<file path="src/rtl/dmux16_pkg.sv">
// Shared types and defaults for the dmux16 stream demultiplexer.
// Width and channel count live here so the top, the slot and any consumer agree.
package dmux16_pkg;

  localparam int DMUX_WIDTH = 16;
  localparam int DMUX_NCH   = 4;
  localparam int DMUX_SELW  = $clog2(DMUX_NCH);

  typedef logic [DMUX_WIDTH-1:0] word_t;
  typedef logic [DMUX_SELW-1:0]  ch_idx_t;
  typedef logic [15:0]           cnt_t;

endpackage

</file>
<file path="src/rtl/dmux16_slot.sv">
// Single-entry holding slot: one data register plus a full flag.
// A load always wins over a drain, so a slot can be refilled on the edge it empties.
module dmux16_slot
  import dmux16_pkg::*;
#(
  parameter int WIDTH = DMUX_WIDTH
) (
  input  logic             clk,
  input  logic             rst_n,
  input  logic             load,
  input  logic             drain,
  input  logic [WIDTH-1:0] d,
  output logic [WIDTH-1:0] data,
  output logic             full
);

  logic [WIDTH-1:0] r_data;
  logic             r_full;

  // NOTE: state is written with non-blocking assignments so every flop samples
  // pre-edge values; the data register is reset too, because out[k] is visible
  // even while the slot is empty.
  always_ff @(posedge clk or negedge rst_n) begin
    if (!rst_n) begin
      r_data <= '0;
      r_full <= 1'b0;
    end else if (load) begin
      r_data <= d;
      r_full <= 1'b1;
    end else if (drain) begin
      r_full <= 1'b0;
    end
  end

  assign data = r_data;
  assign full = r_full;

endmodule

</file>
<file path="src/rtl/dmux16_stream.sv">
// Stream demultiplexer: steers each accepted word to the slot chosen by sel,
// with independent per-channel valid/ready drain and a 16-bit accept counter.
module dmux16_stream
  import dmux16_pkg::*;
#(
  parameter int WIDTH = DMUX_WIDTH,
  parameter int NCH   = DMUX_NCH,
  localparam int SELW = (NCH > 1) ? $clog2(NCH) : 1
) (
  input  logic                      clk,
  input  logic                      rst_n,
  input  logic [WIDTH-1:0]          in,
  input  logic [SELW-1:0]           sel,
  input  logic                      in_valid,
  output logic                      in_ready,
  output logic [NCH-1:0][WIDTH-1:0] out,
  output logic [NCH-1:0]            out_valid,
  input  logic [NCH-1:0]            out_ready,
  output logic [15:0]               xfer_cnt
);

  logic [NCH-1:0] w_full;
  logic [NCH-1:0] w_load;
  logic [NCH-1:0] w_drain;
  logic           w_accept;
  cnt_t           r_xfer_cnt;

  // A full slot can still take a word if its consumer empties it on the same edge.
  assign in_ready = !w_full[sel] || out_ready[sel];
  assign w_accept = in_valid && in_ready;
  assign w_drain  = w_full & out_ready;

  // NOTE: the decode vector gets a default before the conditional write so no
  // latch is inferred for the channels that are not selected.
  always_comb begin
    w_load = '0;
    if (w_accept) w_load[sel] = 1'b1;
  end

  for (genvar k = 0; k < NCH; k++) begin : g_slot
    dmux16_slot #(.WIDTH(WIDTH)) u_slot (
      .clk   (clk),
      .rst_n (rst_n),
      .load  (w_load[k]),
      .drain (w_drain[k]),
      .d     (in),
      .data  (out[k]),
      .full  (w_full[k])
    );
  end

  always_ff @(posedge clk or negedge rst_n) begin
    if (!rst_n) begin
      r_xfer_cnt <= '0;
    end else if (w_accept) begin
      r_xfer_cnt <= r_xfer_cnt + 16'd1;
    end
  end

  assign out_valid = w_full;
  assign xfer_cnt  = r_xfer_cnt;

endmodule

</file>
<file path="config.mk">
export PLATFORM = asap7
export DESIGN_NAME = dmux16_stream
export DESIGN_NICKNAME = d
export VERILOG_FILES = /design/src/rtl/dmux16_pkg.sv /design/src/rtl/dmux16_slot.sv /design/src/rtl/dmux16_stream.sv
export SDC_FILE = /design/constraint.sdc
export NUM_CORES = 1
export LEC_CHECK = 0
export ABC_CLOCK_PERIOD_IN_PS = 398
export BUFFER_PORTS_ARGS = -buffer_cell BUFx4_ASAP7_75t_R
export CORE_MARGIN = 1.5
export CORE_UTILIZATION = 30
export CORNER = TC
export CTS_CLUSTER_SIZE = 30
export DETAILED_ROUTE_END_ITERATION = 10
export SYNTH_ARGS = -nofsm -noshare
export SYNTH_HDL_FRONTEND = slang
export SYNTH_SLANG_ARGS = --single-unit
</file>
<file path="constraint.sdc">
# times in ps, capacitances in fF
create_clock -name clk -period 398 [get_ports clk]
set_clock_uncertainty 10 [all_clocks]
set_input_delay 59.7 -clock clk [delete_from_list [all_inputs] [get_ports clk]]
set_output_delay 59.7 -clock clk [all_outputs]
set_load 1 [all_outputs]
</file>
* Yosys cells after proc, flatten, opt, wreduce, memory -nomap -nowiden
Index checks and enable logic that the tools add are counted.
** Cells by class
- $add $sub $neg :: 1
- Order comparisons :: 2
- Mux-type cells :: 15
- Bitwise logic cells :: 1
- Reductions and logical operators :: 8
** Operators with widths (count)
- adder 16 x 1 -> 16 bit, second input constant :: 1
- 2-to-1 mux 1 bit :: 11
- nonzero test 2 bit :: 4
- AND 4 bit :: 1
- binary-select mux 1 bit (select 2 bit) :: 2
- 2-to-1 mux 4 bit :: 1
- less-than comparator 2 x 3 -> 1 bit, second input constant :: 1
- demux 1 bit (select 2 bit) :: 1
- >= comparator 2 x 1 -> 1 bit, second input constant :: 1
- logical AND 1 bit :: 2
- zero test 1 bit :: 1
- logical OR 1 bit :: 1
** Word-level totals
- Register bits :: 84
- Word-level logic and storage cells :: 36

* Depth between registers and ports, before layout
- Word-level depth :: 7
- Gate-level depth with buffers :: 6
- Gate-level depth less buffers :: 5

* Modules after synthesis
Synthesis repeated with hierarchy kept, for this count alone.
** Unflattened totals
- Cell total of the unflattened synthesis :: 384
- Area total of the unflattened synthesis :: 56.716 um2
** Modules (own cells, without submodules)
- dmux16_slot :: instances 4, cells an instance 71, area each 10.658 um2
- dmux16_stream :: instances 1, cells an instance 100, area each 14.084 um2

* Worst setup path before layout
OpenSTA, ideal clock, no wires.
- Path type :: register -> register
- Start :: reg r_xfer_cnt[3] (netlist: xfer_cnt[3])
- End :: reg r_xfer_cnt[15] (netlist: xfer_cnt[15])
- Library setup time :: 24.6 ps
- Arrival :: 287.1 ps
- Setup slack :: 76.3 ps
- Stages on the path, launching flop included :: 6
- Buffers on the path :: 0
- Path through :: DFFASRHQNx1 -> OR4x2 -> OR5x1 -> OR5x1 -> OR3x1 -> XNOR2x1
** Between the ends
- Cells in the longest elaborated chain, start to end :: 1
** RTL lines
- start, declared :: line dmux16_stream.sv:26 : cnt_t r_xfer_cnt;
- start signal, assigned :: line dmux16_stream.sv:56 : r_xfer_cnt <= r_xfer_cnt + 16'd1;
- adder 16 x 1 -> 16 bit :: line dmux16_stream.sv:56
No other way between the ends.
A chain may end at the register's enable or synchronous reset.

* Worst setup path after layout
- Start :: reg g_slot[0].u_slot.r_full
- End :: out in_ready
** Between the ends
- Cells in the longest elaborated chain, start to end :: 4
** RTL lines
- start, declared :: line dmux16_slot.sv:18 : logic r_full;
- start signal, assigned :: line dmux16_slot.sv:26 : r_full <= 1'b0;
- start signal, assigned :: line dmux16_slot.sv:29 : r_full <= 1'b1;
- start signal, assigned :: line dmux16_slot.sv:31 : r_full <= 1'b0;
- binary-select mux 1 bit (select 2 bit) :: line dmux16_stream.sv:29 : assign in_ready = !w_full[sel] || out_ready[sel];
- 2-to-1 mux 1 bit (not written as such) :: line dmux16_stream.sv:29
- zero test 1 bit :: line dmux16_stream.sv:29
- logical OR 1 bit :: line dmux16_stream.sv:29
- end, declared :: line dmux16_stream.sv:15 : output logic in_ready,
No other way between the ends. The select of a mux whose other input is x is not followed.

==> impl_metrics.env <==
export IMPL_antenna_left=0
export IMPL_p_per_area_nw_per_um2=9926
export IMPL_dr_pass1_iters=2
export IMPL_clock_sinks=84
export IMPL_netlist_instances=378
export IMPL_netlist_area_leader_share_pct=57.79
export IMPL_grt_ovfl_total=0
export IMPL_fmax_ghz=2.949
export IMPL_crit_type="reg -> out"
export IMPL_root_buffer="BUFx4"
export IMPL_yosysMostFrequentCell="INVx1"
export IMPL_netlist_top_cells_count="89 x INVx1, 84 x DFFASRHQNx1, 51 x NOR2x1"
export IMPL_vias_per_cell=5.712
export IMPL_start_kind="flop"
export IMPL_grt_max_degree=85
export IMPL_fin_crit_sh_pct=85.20
export IMPL_coreArea_um2=178.6
export IMPL_setup_tns_ps=0
export IMPL_synth_seq_cells=84
export IMPL_syn_area_um2=55.10
export IMPL_drt_iter0_markers=103
export IMPL_die_area_um2=274.0
export IMPL_area_delta_synth_final_pct=32.73
export IMPL_fp_dieW_um=16.55
export IMPL_die_height_um=16.55
export IMPL_fill_cells=917
export IMPL_ys_warn_count=1
export IMPL_synthTopCellsByArea="DFFASRHQNx1 58%, NOR2x1 8.1%, AO21x1 7.8%"
export IMPL_fin_util_pct=40.95
export IMPL_finalHoldViolCount=0
export IMPL_ys_seq_area_share_pct=57.79
export IMPL_worstHoldPathType="in -> reg"
export IMPL_grt_pass1_wl_um=1941
export IMPL_io_buffers=109
export IMPL_tritoncts="built"
export IMPL_power_leakage_uw=0.04752
export IMPL_synth_area_leader_cell="DFFASRHQNx1"
export IMPL_min_period_ps=339.1
export IMPL_synth_async_sr_flop_share_pct=100.0
export IMPL_rsz0062_at_grt="false"
export IMPL_vias=3804
export IMPL_grt_pass1_vias=3619
export IMPL_peakVddDrop_mv=2.207
export IMPL_cts_clk_slew_worst_paths_ps=24
export IMPL_synthFlopType="DFFASRHQNx1"
export IMPL_fin_cells=666
export IMPL_dpl_hpwl_um=902.5
export IMPL_clockBufferDepth=2
export IMPL_final_net_count=590
export IMPL_io_pin_count=110
export IMPL_cp_max_fo=4
export IMPL_postCtsSetupBuffers=0
export IMPL_h_tree_depth=3
export IMPL_cap_violations=0
export IMPL_tightest_slew_ps=209.7
export IMPL_grt_usage_pct=5.463
export IMPL_drc=0
export IMPL_end_kind="output port"
export IMPL_outcome="finished, final reports clean"
export IMPL_setup_viol=0
export IMPL_antenna_cells=0
export IMPL_place_inst=651
export IMPL_maxSlewViolCount=0
export IMPL_wire_per_inst_um=1.832
export IMPL_row_count=49
export IMPL_slew_headroom_pct=34.46
export IMPL_synth_cell_types=21
export IMPL_drt_total_wl_um=1220
export IMPL_cts_made_buffers=9
export IMPL_gp_congestion=0.5473
export IMPL_worstSkewPairLatency_ps=63
export IMPL_postSynthAreaPerCell_um2=0.1458
export IMPL_arrival_ps=269
export IMPL_start_util_pct=30.85
export IMPL_required_ps=328
export IMPL_layout_drive_gt1_share_pct=29.93
## cell type report
class | instances | area, um^2 | area share (%)
Clock buffer | 13 | 1.443 | 1.974
Clock inverter | 1 | 0.08748 | 0.1196
Inverter | 89 | 3.893 | 5.323
Multi-Input combinational cell | 182 | 17.70 | 24.20
Sequential cell | 84 | 31.84 | 43.54
Tap cell | 98 | 2.858 | 3.907
Tie cell | 84 | 3.674 | 5.024
Timing Repair Buffer | 115 | 11.63 | 15.91
## repair_timing
item / 4_1_cts / 5_1_grt
endpoints found under the hold margin: 1 / 0
hold buffers: 1 / 0
resized for setup: 0 / 0
## where the power goes
part / internal (uW) / total [uW] / switching (uW)
Sequential: 282 / 327 / 44.6
Combinational: 154 / 254 / 99.9
Clock: 65.7 / 145 / 79.5
## flip-flops by register name, summed over array words and instances, names as in the netlist
register / cells
xfer_cnt: 16
g_slot.u_slot.data: 64
g_slot.u_slot.full: 4
## metal layers
layer  up-vias  wire, um  GRT usage [%]
M7           -         0              0
M3         190       558          10.25
M4          72        95          1.948
M5           0        67          2.549
M1        1433         -              -
M6           0         0              0
M2        2109       499          12.11
## cells in the final DEF, fill, tap and decap left out, types with 2 or more instances in the layout
cell	Yosys	layout
AND2x2	2	2
AND4x1	4	4
AO21x1	49	49
BUFx2	21	3
BUFx3	1	5
BUFx4	0	118
DFFASRHQNx1	84	84
INVx1	89	89
NAND2x1	16	16
NOR2x1	51	51
OA211x2	2	2
OA21x2	18	18
OAI21x1	4	4
OR2x2	4	4
OR3x1	7	7
OR4x1	2	2
OR4x2	3	3
OR5x1	6	6
TIEHIx1	1	84
XNOR2x2	12	12
## metrics by stage
step / instance area (um^2) / hold WS [ps] / setup slack (ps) / power [uW]
final: 73.13 / 14.30 / 58.89 / 725.9
after global routing: 73.13 / 9.183 / 48.27 / 756.0
after CTS: 73.13 / 11.14 / 55.17 / 734.3
after detailed placement: 71.53 / 56.44 / 62.79 / 589.5
after global placement: 71.53 / 56.04 / 66.63 / 587.6
after floorplan: 58.73 / 28.54 / 76.27 / 465.8
## final timing paths
kind	from	end	slack [ps]	depth (start not counted)
setup reg to reg	xfer_cnt[3]	xfer_cnt[15]	65	5
min in group asynchronous	rst_n	xfer_cnt[11]	16	1
hold / removal	in[12]	g_slot[2].u_slot.data[12]	14	2
hold reg to reg	xfer_cnt[15]	xfer_cnt[15]	55	2
setup / recovery	g_slot[0].u_slot.full	in_ready	59	4
max in group asynchronous	rst_n	g_slot[3].u_slot.data[9]	305	1
## cell families after synthesis
kind of cell | after synthesis | share of synthesized area [%]
buffers and inverters | 111 | 10.00
AO/OA/AOI/OAI | 73 | 12.38
flip-flops | 84 | 57.79
XOR/XNOR | 13 | 3.811
other | 1 | 0.07939
AND/OR/NAND/NOR | 96 | 15.93
## critical path, cell delays in order, from the launching register on
cell	delay, ps
DFFASRHQNx1	77
OR3x1	35
OA211x2	38
OR2x2	28
BUFx4	27
Power figures use the tool's default switching activity.
